File: config.mk
export PLATFORM = asap7
export DESIGN_NAME = uart_sample_streamer
export DESIGN_NICKNAME = d
export VERILOG_FILES = /design/src/rtl/uart_stream_pkg.sv /design/src/rtl/strobe_decim.sv /design/src/rtl/uart_sample_streamer.sv
export SDC_FILE = /design/constraint.sdc
export NUM_CORES = 1
export LEC_CHECK = 0
export BUFFER_PORTS_ARGS = -buffer_cell BUFx2_ASAP7_75t_R
export CORE_MARGIN = 2.5
export CORE_UTILIZATION = 50
export CORNER = BC
export DETAILED_ROUTE_END_ITERATION = 8
export PLACE_DENSITY_LB_ADDON = 0.08
export SLEW_MARGIN = 20
export SYNTH_ARGS = -nofsm -noshare
export SYNTH_HDL_FRONTEND = slang
export SYNTH_HIERARCHICAL = 1
export SYNTH_MINIMUM_KEEP_SIZE = 0
export SYNTH_SLANG_ARGS = --single-unit
File: constraint.sdc
# times in ps, capacitances in fF
create_clock -name clk -period 400 [get_ports clk]
set_input_delay 80 -clock clk [delete_from_list [all_inputs] [get_ports clk]]
set_output_delay 80 -clock clk [all_outputs]
set_load 2 [all_outputs]
File: src/rtl/uart_stream_pkg.sv
// uart_stream_pkg: FSM state, framing constants and size
// helpers shared by the sample streamer and its sub-blocks.
package uart_stream_pkg;

  typedef enum logic [1:0] {
    IDLE,
    LOAD,
    WAIT_HI,
    WAIT_LO
  } tx_state_e;

  localparam logic [7:0] HDR0_DEF = 8'h43;
  localparam logic [7:0] HDR1_DEF = 8'h48;
  localparam logic [7:0] ID_BASE  = 8'h30;

  function automatic int bytes_per(input int w);
    return (w + 7) / 8;
  endfunction

  function automatic int frame_len(input int w, input int n);
    return 4 + n * (1 + bytes_per(w));
  endfunction

endpackage

File: src/rtl/strobe_decim.sv
// strobe_decim: sample_clk rising-edge detect with enable gating
// and a DECIM edge counter. Ports: clk, rst_n, enable, sample_clk in; trig out.
module strobe_decim #(
  parameter int DECIM = 1
) (
  input  logic clk,
  input  logic rst_n,
  input  logic enable,
  input  logic sample_clk,
  output logic trig
);

  localparam logic [15:0] TOP = 16'(DECIM - 1);

  logic        sclk_q;
  logic [15:0] cnt;
  logic        rise;
  logic        wrap;

  assign rise = sample_clk & ~sclk_q;
  assign wrap = cnt == TOP;
  assign trig = enable & rise & wrap;

  always_ff @(posedge clk or negedge rst_n) begin
    if (!rst_n) begin
      sclk_q <= 1'b0;
      cnt    <= '0;
    end else begin
      sclk_q <= sample_clk;
      // Disabled: hold at 0 so re-enable needs DECIM fresh edges.
      if (!enable) begin
        cnt <= '0;
      end else if (rise) begin
        cnt <= wrap ? '0 : cnt + 16'd1;
      end
    end
  end

endmodule

File: src/rtl/uart_sample_streamer.sv
// uart_sample_streamer: atomically snapshots N signed W-bit channels
// on a decimated sample_clk edge and sends each as a framed packet
// (hdr, seq, id+sample bytes, xor checksum) over the uart_tx byte port.
// Ports: clk, rst_n, enable, sample_clk, samples in; tx_start, tx_data
// out, tx_busy in; frame_strobe, overrun_count status out.
module uart_sample_streamer
  import uart_stream_pkg::*;
#(
  parameter int         W     = 16,
  parameter int         N     = 4,
  parameter int         DECIM = 1,
  parameter logic [7:0] HDR0  = HDR0_DEF,
  parameter logic [7:0] HDR1  = HDR1_DEF
) (
  input  logic           clk,
  input  logic           rst_n,
  input  logic           enable,
  input  logic           sample_clk,
  input  logic [N*W-1:0] samples,
  output logic           tx_start,
  output logic [7:0]     tx_data,
  input  logic           tx_busy,
  output logic           frame_strobe,
  output logic [7:0]     overrun_count
);

  localparam int         B       = bytes_per(W);
  localparam int         LEN     = frame_len(W, N);
  localparam logic [7:0] LAST    = 8'(LEN - 1);
  localparam logic [2:0] SUB_TOP = 3'(B);
  localparam logic [4:0] CH_TOP  = 5'(N - 1);

  tx_state_e      state;
  tx_state_e      state_n;
  logic           trig;
  logic           accept;
  logic           drop;
  logic           last;
  logic           body;
  logic           advance;
  logic [7:0]     idx;
  logic [7:0]     seq;
  logic [7:0]     seq_cur;
  logic [7:0]     csum;
  logic [7:0]     data_q;
  logic [7:0]     cur_byte;
  logic [4:0]     ch;
  logic [2:0]     sub;
  logic [N*W-1:0] snap;
  logic [W-1:0]   samp;
  logic [31:0]    ext;
  logic [7:0]     sel;

  strobe_decim #(
    .DECIM(DECIM)
  ) u_decim (
    .clk       (clk),
    .rst_n     (rst_n),
    .enable    (enable),
    .sample_clk(sample_clk),
    .trig      (trig)
  );

  assign accept  = trig && state == IDLE;
  assign drop    = trig && state != IDLE;
  assign last    = idx == LAST;
  assign body    = idx > 8'd2 && !last;
  assign advance = state == WAIT_LO && !tx_busy && !last;

  // sub = 0 is the channel id byte, 1..B walk the sample MSB first.
  assign samp = snap[int'(ch)*W +: W];
  assign ext  = 32'($signed(samp));
  assign sel  = 8'(ext >> (8 * (B - int'(sub))));

  always_comb begin
    cur_byte = 8'h00;
    unique case (1'b1)
      idx == 8'd0:             cur_byte = HDR0;
      idx == 8'd1:             cur_byte = HDR1;
      idx == 8'd2:             cur_byte = seq_cur;
      last:                    cur_byte = csum;
      body && sub == 3'd0:     cur_byte = ID_BASE + 8'(ch);
      body && sub != 3'd0:     cur_byte = sel;
      default:                 cur_byte = 8'h00;
    endcase
  end

  assign tx_data = tx_start ? cur_byte : data_q;

  always_ff @(posedge clk or negedge rst_n) begin
    if (!rst_n) begin
      state <= IDLE;
    end else begin
      state <= state_n;
    end
  end

  always_comb begin
    state_n      = state;
    tx_start     = 1'b0;
    frame_strobe = 1'b0;
    unique case (state)
      IDLE: begin
        if (trig) state_n = LOAD;
      end
      // Hold off while uart_tx is still busy from elsewhere.
      LOAD: begin
        if (!tx_busy) begin
          tx_start = 1'b1;
          state_n  = WAIT_HI;
        end
      end
      WAIT_HI: begin
        if (tx_busy) state_n = WAIT_LO;
      end
      WAIT_LO: begin
        if (!tx_busy) begin
          state_n      = last ? IDLE : LOAD;
          frame_strobe = last;
        end
      end
    endcase
  end

  always_ff @(posedge clk or negedge rst_n) begin
    if (!rst_n) begin
      snap          <= '0;
      seq           <= '0;
      seq_cur       <= '0;
      csum          <= '0;
      data_q        <= '0;
      idx           <= '0;
      ch            <= '0;
      sub           <= '0;
      overrun_count <= '0;
    end else begin
      if (accept) begin
        snap    <= samples;
        seq_cur <= seq;
        seq     <= seq + 8'd1;
        csum    <= '0;
        idx     <= '0;
        ch      <= '0;
        sub     <= '0;
      end
      if (tx_start) begin
        data_q <= cur_byte;
        if (idx >= 8'd2 && !last) csum <= csum ^ cur_byte;
      end
      if (advance) begin
        idx <= idx + 8'd1;
        if (idx >= 8'd3) begin
          if (sub == SUB_TOP) begin
            sub <= '0;
            // Parking on the last channel keeps the slice in range.
            if (ch != CH_TOP) ch <= ch + 5'd1;
          end else begin
            sub <= sub + 3'd1;
          end
        end
      end
      if (drop && overrun_count != 8'hFF) begin
        overrun_count <= overrun_count + 8'd1;
      end
    end
  end

endmodule

==> results of run 1 <==
[cell families after synthesis]
kind of cell / Yosys count / share of synthesized area [%]
buf+inv: 85 / 4.71
compound gates: 205 / 20.0
other cells: 2 / 0.0810
flops: 139 / 48.8
simple gates: 276 / 24.0
xor+xnor: 16 / 2.38
[sequential cells by signal, indices dropped and copies added (netlist names)]
| register | cells |
|---|---|
| state | 2 |
| u_decim/cnt | 16 |
| seq | 8 |
| ch | 5 |
| csum | 8 |
| snap | 64 |
| overrun_count | 8 |
| idx | 8 |
| sub | 3 |
| seq_cur | 8 |
| data_q | 8 |
| u_decim/sclk_q | 1 |
[critical path, delay by kind of cell, from the launching register on]
family	cells	cell delay (ps)
simple gates	4	117
compound gates	2	50
flops	1	57
buf+inv	1	16
[cell type report]
cell class                      count  area, um^2  area share, %
Clock buffer                       22        4.37           3.44
Clock inverter                     10        1.14          0.893
Inverter                           50        2.19           1.72
Multi-Input combinational cell    497        50.2           39.4
Sequential cell                   139        52.7           41.4
Tap cell                          106        3.09           2.43
Tie cell                          139        6.08           4.77
Timing Repair Buffer               98        7.57           5.94
[report_power, final]
part	internal (mW)	total (mW)	leakage, nW	switching, mW
Clock	0.323	0.550	4.88	0.227
Sequential	0.810	1.01	16.0	0.201
Combinational	0.602	1.15	42.4	0.548
[Yosys cell counts, drive strengths merged, types with 11 or more instances]
master,instances,area [um^2]
AND2,59,5.22
AND3,25,2.22
AO21,105,9.20
AOI21,15,1.75
BUF,35,2.90
DFFASRHQN,139,52.7
INV,50,2.19
NAND2,31,2.77
NOR2,76,6.65
OA21,17,1.74
OA211,22,2.57
OAI21,19,2.22
OR2,14,1.28
OR3,36,3.19
OR4,11,1.12
[repair_timing]
action                     CTS  global route
gates resized for setup      0             1
setup endpoints to repair    0             6
setup buffers                0             3
[routing by layer]
| layer | vias up | global-route usage (%) |
|---|---|---|
| M7 | - | 0 |
| M6 | 0 | 0 |
| M5 | 0 | 2.57 |
| M4 | 64 | 3.58 |
| M3 | 433 | 13.3 |
| M2 | 4174 | 15.3 |
| M1 | 2798 | - |
[path summary, 6_finish.rpt]
| check | end | cells past startpoint | from | slack, ps |
|---|---|---|---|---|
| worst max register to register | seq[7]$_DFFE_PN0P_ | 9 | u_decim/cnt[0]$_DFFE_PN0P_ | 81 |
| min in group asynchronous | seq[5]$_DFFE_PN0P_ | 1 | rst_n | 20 |
| worst min register to register | seq_cur[1]$_DFFE_PN0P_ | 1 | seq_cur[1]$_DFFE_PN0P_ | 41 |
| worst max-delay path | tx_data[5] | 7 | idx[4]$_DFFE_PN0P_ | 11 |
| max in group asynchronous | snap[61]$_DFFE_PN0P_ | 2 | rst_n | 287 |
| worst min-delay path | u_decim/sclk_q$_DFF_PN0_ | 1 | sample_clk | 19 |
==> results.json, run 1 <==
{
  "status": "completed",
  "finalPower_mw": 2.71,
  "drtIter0Drc": 271,
  "syn_area_um2": 108,
  "drv_slew": 0,
  "dr.max_layer_used": "M5",
  "route.detailed.drc": 0,
  "die_area_um2": 388,
  "cts_tree": "built",
  "m3_wirelength_um": 1080,
  "via_count": 7469,
  "yosys_register_bits": 139,
  "grt_pass1_wl_um": 3560,
  "path_cells": "AND4x2 -> NAND3x2 -> AND5x1 -> AO222x2 -> OR3x1 -> OA21x2 -> BUFx2",
  "ys_types": 43,
  "grt_pass1_vias": 6833,
  "wl_per_cell_um": 2.15,
  "max_freq_ghz": 2.57,
  "vias_per_cell": 7.04,
  "slowest_stage": "DFFASRHQNx1",
  "hold_class": "input port to register",
  "layout.cells.non_filler": 1061,
  "clkSlewWorstSetupHoldPaths_ps": 13,
  "avgSynthCellArea_um2": 0.149,
  "drive_gt1_share_pct": 28.8,
  "ys_seq_area_share_pct": 48.8,
  "final_cell_mix": "139 x DFFASRHQNx1, 139 x TIEHIx1, 104 x AO21x1",
  "worstMarginPinSlew_ps": 148,
  "wl_m2_um": 818,
  "track_usage_pct": 7.07,
  "rsz0062_at_grt": "false",
  "fillers": 1115,
  "end_kind": "output port",
  "dp_cells": 1026,
  "clock_sinks": 139,
  "area_delta_synth_final_pct": 18.0,
  "overflow": 0,
  "port_buffers": 86,
  "setup_tns_ps": 0,
  "clock_latency_ps": 65,
  "finalHoldViolCount": 0,
  "setup_viol": 0,
  "synth_ff_type": "DFFASRHQNx1",
  "root_buffer": "BUFx4",
  "synth-async-reset-ratio_pct": 100,
  "arrival_ps": 309,
  "htree_levels": 4,
  "routed_wl_um": 2280,
  "cts_buffers": 17,
  "cts.path.max_buffers": 2,
  "finClkSkew_ps": 6.39,
  "critPathRequiredTime_ps": 320,
  "p_leak_nw": 63.2,
  "peakVddDrop_mv": 6.93,
  "finalCriticalPeriod_ps": 389,
  "path_max_fanout": 9,
  "wl_m4_um": 266,
  "gp_congestion": 0.574,
  "die_y_um": 19.7,
  "p_per_area_nw_per_um2": 21300,
  "ant_nets": 0,
  "ys_warn_count": 33,
  "hold_ws_ps": 19.2,
  "core_area_um2": 209,
  "placed_area_um2": 121,
  "dp_slack_ps": 69.3,
  "first_pass_iters": 4,
  "grt_max_degree": 69,
  "io_pins": 87,
  "cts_hold_buf": 0,
  "rows": 53,
  "die_width_um": 19.7,
  "design_area_um2": 127,
  "cp-start-kind": "register",
  "slowest_delay_ps": 57,
  "initial_core_util_pct": 51.5,
  "final_util_pct": 60.8,
  "netlist_instances": 723,
  "fin_crit_sh_pct": 97.2,
  "maxCapViolCount": 0,
  "fin_ws_ps": 11.1,
  "dp_hpwl_um": 1740,
  "relSlewSlack_pct": 53.9,
  "critPathKind": "register to output port",
  "fin_nets": 1011,
  "antenna_cells": 0
}
Note: power is estimated with default switching activity, not from simulation.
==> inputs of run 2 (changes only) <==
CORE_MARGIN = 1.5   (was 2.5)
SETUP_SLACK_MARGIN = 2.0   (was unset)
clock period = 460 ps   (was 400 ps; I/O delays follow)
==> results.json, run 2 (synthesis gave the netlist of run 1 again) <==
{
  "final_util_pct": 60.5,
  "p_per_area_nw_per_um2": 18300,
  "rsz0062_at_grt": "false",
  "grt_max_degree": 74,
  "max_freq_ghz": 2.39,
  "cts_resized": 0,
  "route.detailed.drc": 0,
  "overflow": 0,
  "via_count": 7462,
  "cts_buffers": 17,
  "design_area_um2": 127,
  "die_y_um": 17.7,
  "combPwrFrac_pct": 42.9,
  "critical_path.top_delay_family": "simple AND/OR/NAND/NOR gates",
  "clkSlewWorstSetupHoldPaths_ps": 14,
  "gp_congestion": 0.580,
  "largest_reg_flops": 64,
  "die_width_um": 17.7,
  "grt_pass1_vias": 6924,
  "setup_viol": 0,
  "grt_pass1_wl_um": 3580,
  "wl_m2_um": 855,
  "track_usage_pct": 8.63,
  "use_m3_pct": 17.1,
  "htree_levels": 4,
  "vias_per_cell": 7.07,
  "drtIter0Drc": 175,
  "first_pass_iters": 4,
  "path_max_fanout": 9,
  "top_usage_layer": "M2",
  "hold_ws_ps": 33.3,
  "end_kind": "output port",
  "hold_class": "input port to register",
  "setup_tns_ps": 0,
  "switching_share_pct": 37.5,
  "peakVddDrop_mv": 5.48,
  "fin_ws_ps": 42.3,
  "timing.critical_path.buf_inv": 1,
  "initial_core_util_pct": 51.5,
  "finalCriticalPeriod_ps": 418,
  "path_cells": "AND4x1 -> NAND3x2 -> AND5x1 -> AO222x2 -> OR3x1 -> OA21x2 -> BUFx2",
  "critPathKind": "register to output port",
  "dp_hpwl_um": 1660,
  "cts.path.max_buffers": 2,
  "grtUsagem4_pct": 2.64,
  "fin_nets": 1006,
  "m3_wirelength_um": 1120,
  "critPathRequiredTime_ps": 368,
  "core_area_um2": 209,
  "wl_m4_um": 192,
  "cts_tree": "built",
  "area_delta_synth_final_pct": 17.4,
  "antenna_cells": 0,
  "die_area_um2": 313,
  "relSlewSlack_pct": 37.6,
  "drv_slew": 0,
  "drive_gt1_share_pct": 28.3,
  "final_cell_mix": "139 x DFFASRHQNx1, 139 x TIEHIx1, 104 x AO21x1",
  "status": "completed",
  "slowest_delay_ps": 58,
  "seq_power_share_pct": 38.2,
  "p_switching_mw": 0.869,
  "pwr-share-clk_pct": 19.0,
  "fin_crit_sh_pct": 90.8,
  "largest_register": "snap",
  "ant_nets": 0,
  "port_buffers": 86,
  "p_leak_nw": 61.9,
  "root_buffer": "BUFx4",
  "routed_wl_um": 2240,
  "slowest_stage": "DFFASRHQNx1",
  "worstMarginPinSlew_ps": 200,
  "cts_hold_buf": 0,
  "clock_sinks": 139,
  "finalHoldViolCount": 0,
  "top_regs": "snap: 64 flops, u_decim/cnt: 16 flops",
  "clock_latency_ps": 64,
  "dp_slack_ps": 88.4,
  "intPower_mw": 1.45,
  "cp-start-kind": "register",
  "rows": 53,
  "gr-usage-m2_pct": 20.1,
  "placed_area_um2": 121,
  "maxCapViolCount": 0,
  "io_pins": 87,
  "wl_per_cell_um": 2.12,
  "finClkSkew_ps": 6.02,
  "cts_setup_buffers": 0,
  "arrival_ps": 326,
  "fillers": 1114
}
## run 2: cell types whose count changed in the layout (fill, tap and decap cells not counted), sizes merged
cell     before  now
BUF         120  111
INV          59   61
CKINVDC       1    3
## run 2: routing by layer
metal	up-vias	share of wire, %
M3	421	50
M1	2788	-
M2	4188	38
M7	-	0
M4	63	8.6
M5	2	3.2
M6	0	0
## run 2: final timing paths
| kind | depth (start not counted) | to | slack [ps] | start |
|---|---|---|---|---|
| worst max-delay path | 7 | tx_data[5] | 42 | idx[4]$_DFFE_PN0P_ |
| worst min-delay path | 1 | u_decim/sclk_q$_DFF_PN0_ | 33 | sample_clk |
| worst max register to register | 10 | seq[7]$_DFFE_PN0P_ | 105 | u_decim/cnt[0]$_DFFE_PN0P_ |
| worst min register to register | 1 | seq_cur[3]$_DFFE_PN0P_ | 39 | seq_cur[3]$_DFFE_PN0P_ |
| max in group asynchronous | 2 | snap[59]$_DFFE_PN0P_ | 297 | rst_n |
| min in group asynchronous | 1 | idx[7]$_DFFE_PN0P_ | 52 | rst_n |
## run 2: layout make-up
type | count | area (um^2) | share of cell area, %
clock buffer | 18 | 3.44 | 2.72
tie | 139 | 6.08 | 4.80
sequential | 139 | 52.7 | 41.6
multi-input combinational | 497 | 50.2 | 39.6
timing repair buffer | 93 | 7.01 | 5.54
tap | 106 | 3.09 | 2.44
inverter | 50 | 2.19 | 1.73
clock inverter | 14 | 1.98 | 1.57
## run 2: power by group through the flow
stage                     Sequential [mW]  Clock (mW)  Combinational, mW
after floorplan                     0.844           0              0.892
after global placement              0.891           0              0.980
after detailed placement            0.894           0              0.991
after CTS                           0.886       0.444              0.993
after global routing                0.898       0.458               1.04
final                               0.885       0.440              0.994
## run 2: metrics by stage
stage / cells / power, mW
6_report: 1056 / 2.32
5_1_grt: 1056 / 2.39
4_1_cts: 1056 / 2.32
3_5_place_dp: 1024 / 1.88
3_3_place_gp: 1024 / 1.87
2_1_floorplan: 860 / 1.74
==> inputs of run 3 (changes only) <==
CELL_PAD_IN_SITES_DETAIL_PLACEMENT = 1   (was unset)
CELL_PAD_IN_SITES_GLOBAL_PLACEMENT = 2   (was unset)
CORE_UTILIZATION = 44   (was 50)
==> results.json, run 3 (synthesis gave the netlist of run 1 again) <==
{
  "status": "completed",
  "rsz0062_at_grt": "false",
  "track_usage_pct": 8.54,
  "finalHoldViolCount": 0,
  "finalPower_mw": 2.33,
  "layout.cells.non_filler": 1064,
  "core_area_um2": 240,
  "peakVddDrop_mv": 5.22,
  "arrival_ps": 326,
  "finClkSkew_ps": 5.27,
  "setup_viol": 0,
  "final_util_pct": 52.8,
  "fin_nets": 1006,
  "hold_start": "sample_clk",
  "clkSlewWorstSetupHoldPaths_ps": 13,
  "htree_levels": 4,
  "cts.path.max_buffers": 2,
  "io_pins": 87,
  "cts_hold_buf": 0,
  "p_leak_nw": 62.1,
  "cts_resized": 0,
  "initial_core_util_pct": 44.9,
  "worstMarginPinSlew_ps": 156,
  "rows": 57,
  "fin_ws_ps": 41.6,
  "first_pass_iters": 4,
  "grt_pass1_wl_um": 3850,
  "antenna_cells": 0,
  "route.detailed.drc": 0,
  "end_kind": "output port",
  "grt_max_degree": 62,
  "reg2reg_depth": 9,
  "reg2reg_to": "seq[7]$_DFFE_PN0P_",
  "placed_area_um2": 121,
  "max_freq_ghz": 2.39,
  "clock_sinks": 139,
  "fin_crit_sh_pct": 90.9,
  "relSlewSlack_pct": 51.2,
  "top_regs": "snap: 64 flops, u_decim/cnt: 16 flops",
  "grt_pass1_vias": 7288,
  "design_area_um2": 127,
  "gp_congestion": 0.589,
  "drive_gt1_share_pct": 28.3,
  "dp_hpwl_um": 1800,
  "p_per_area_nw_per_um2": 18400,
  "hold_ws_ps": 34.0,
  "ant_nets": 0,
  "largest_reg_flops": 64,
  "wl_per_cell_um": 2.28,
  "routed_wl_um": 2420,
  "drtIter0Drc": 233,
  "setup_tns_ps": 0,
  "hold_class": "input port to register",
  "root_buffer": "BUFx4",
  "finalCriticalPeriod_ps": 418,
  "drv_slew": 0,
  "critPathRequiredTime_ps": 368,
  "cts_setup_buffers": 0,
  "critPathKind": "register to output port",
  "clock_latency_ps": 63,
  "cts_buffers": 17,
  "die_width_um": 18.7,
  "via_count": 7523,
  "overflow": 0,
  "cts_tree": "built",
  "rr_startpoint": "u_decim/cnt[0]$_DFFE_PN0P_",
  "fillers": 1663,
  "vias_per_cell": 7.07,
  "whs_endpoint": "u_decim/sclk_q$_DFF_PN0_",
  "final_cell_mix": "139 x DFFASRHQNx1, 139 x TIEHIx1, 104 x AO21x1",
  "dp_slack_ps": 84.3,
  "cp-start-kind": "register",
  "dp_cells": 1032,
  "die_y_um": 18.7,
  "largest_register": "snap",
  "path_max_fanout": 9,
  "maxCapViolCount": 0,
  "min_path_cells": 1,
  "die_area_um2": 348,
  "timing.reg2reg.setup_slack_ps": 136,
  "port_buffers": 86,
  "area_delta_synth_final_pct": 17.5
}
## run 3: cell type report
type | instances | area [um^2] | area share (%)
tie | 139 | 6.08 | 4.79
multi-input combinational | 497 | 50.2 | 39.6
clock inverter | 14 | 1.75 | 1.38
inverter | 50 | 2.19 | 1.72
clock buffer | 18 | 3.60 | 2.84
sequential | 139 | 52.7 | 41.5
tap | 114 | 3.32 | 2.62
timing repair buffer | 93 | 7.01 | 5.53
## run 3: worst max-delay path by stage
stage,startpoint,endpoint,slack [ps],cells after the start
finish,idx[4]$_DFFE_PN0P_,tx_data[5],42,7
detailed placement,tx_busy,tx_data[5],84,6
global route,idx[4]$_DFFE_PN0P_,tx_data[5],32,7
CTS,idx[4]$_DFFE_PN0P_,tx_data[5],43,7
floorplan,idx[4]$_DFFE_PN0P_,tx_data[5],160,7
global placement,tx_busy,tx_data[5],93,6
## run 3: where the power goes
part | total, mW | internal, mW | switching, mW
Sequential | 0.888 | 0.704 | 0.184
Combinational | 0.994 | 0.516 | 0.477
Clock | 0.451 | 0.240 | 0.211
## run 3: routing by layer
layer / GRT usage (%) / vias to the layer above / wire length (um)
M2: 19.7 / 4305 / 936
M5: 2.18 / 0 / 81
M6: 0 / 0 / 0
M3: 17.2 / 369 / 1190
M7: 0 / - / 0
M4: 2.86 / 61 / 212
M1: - / 2788 / -
## run 3: worst max-delay path, cell delays in order (launching register included)
cell	delay, ps
DFFASRHQNx1	59
AND4x1	55
NAND3x2	22
AND5x1	34
AO222x2	36
OR3x1	23
OA21x2	15
BUFx2	16
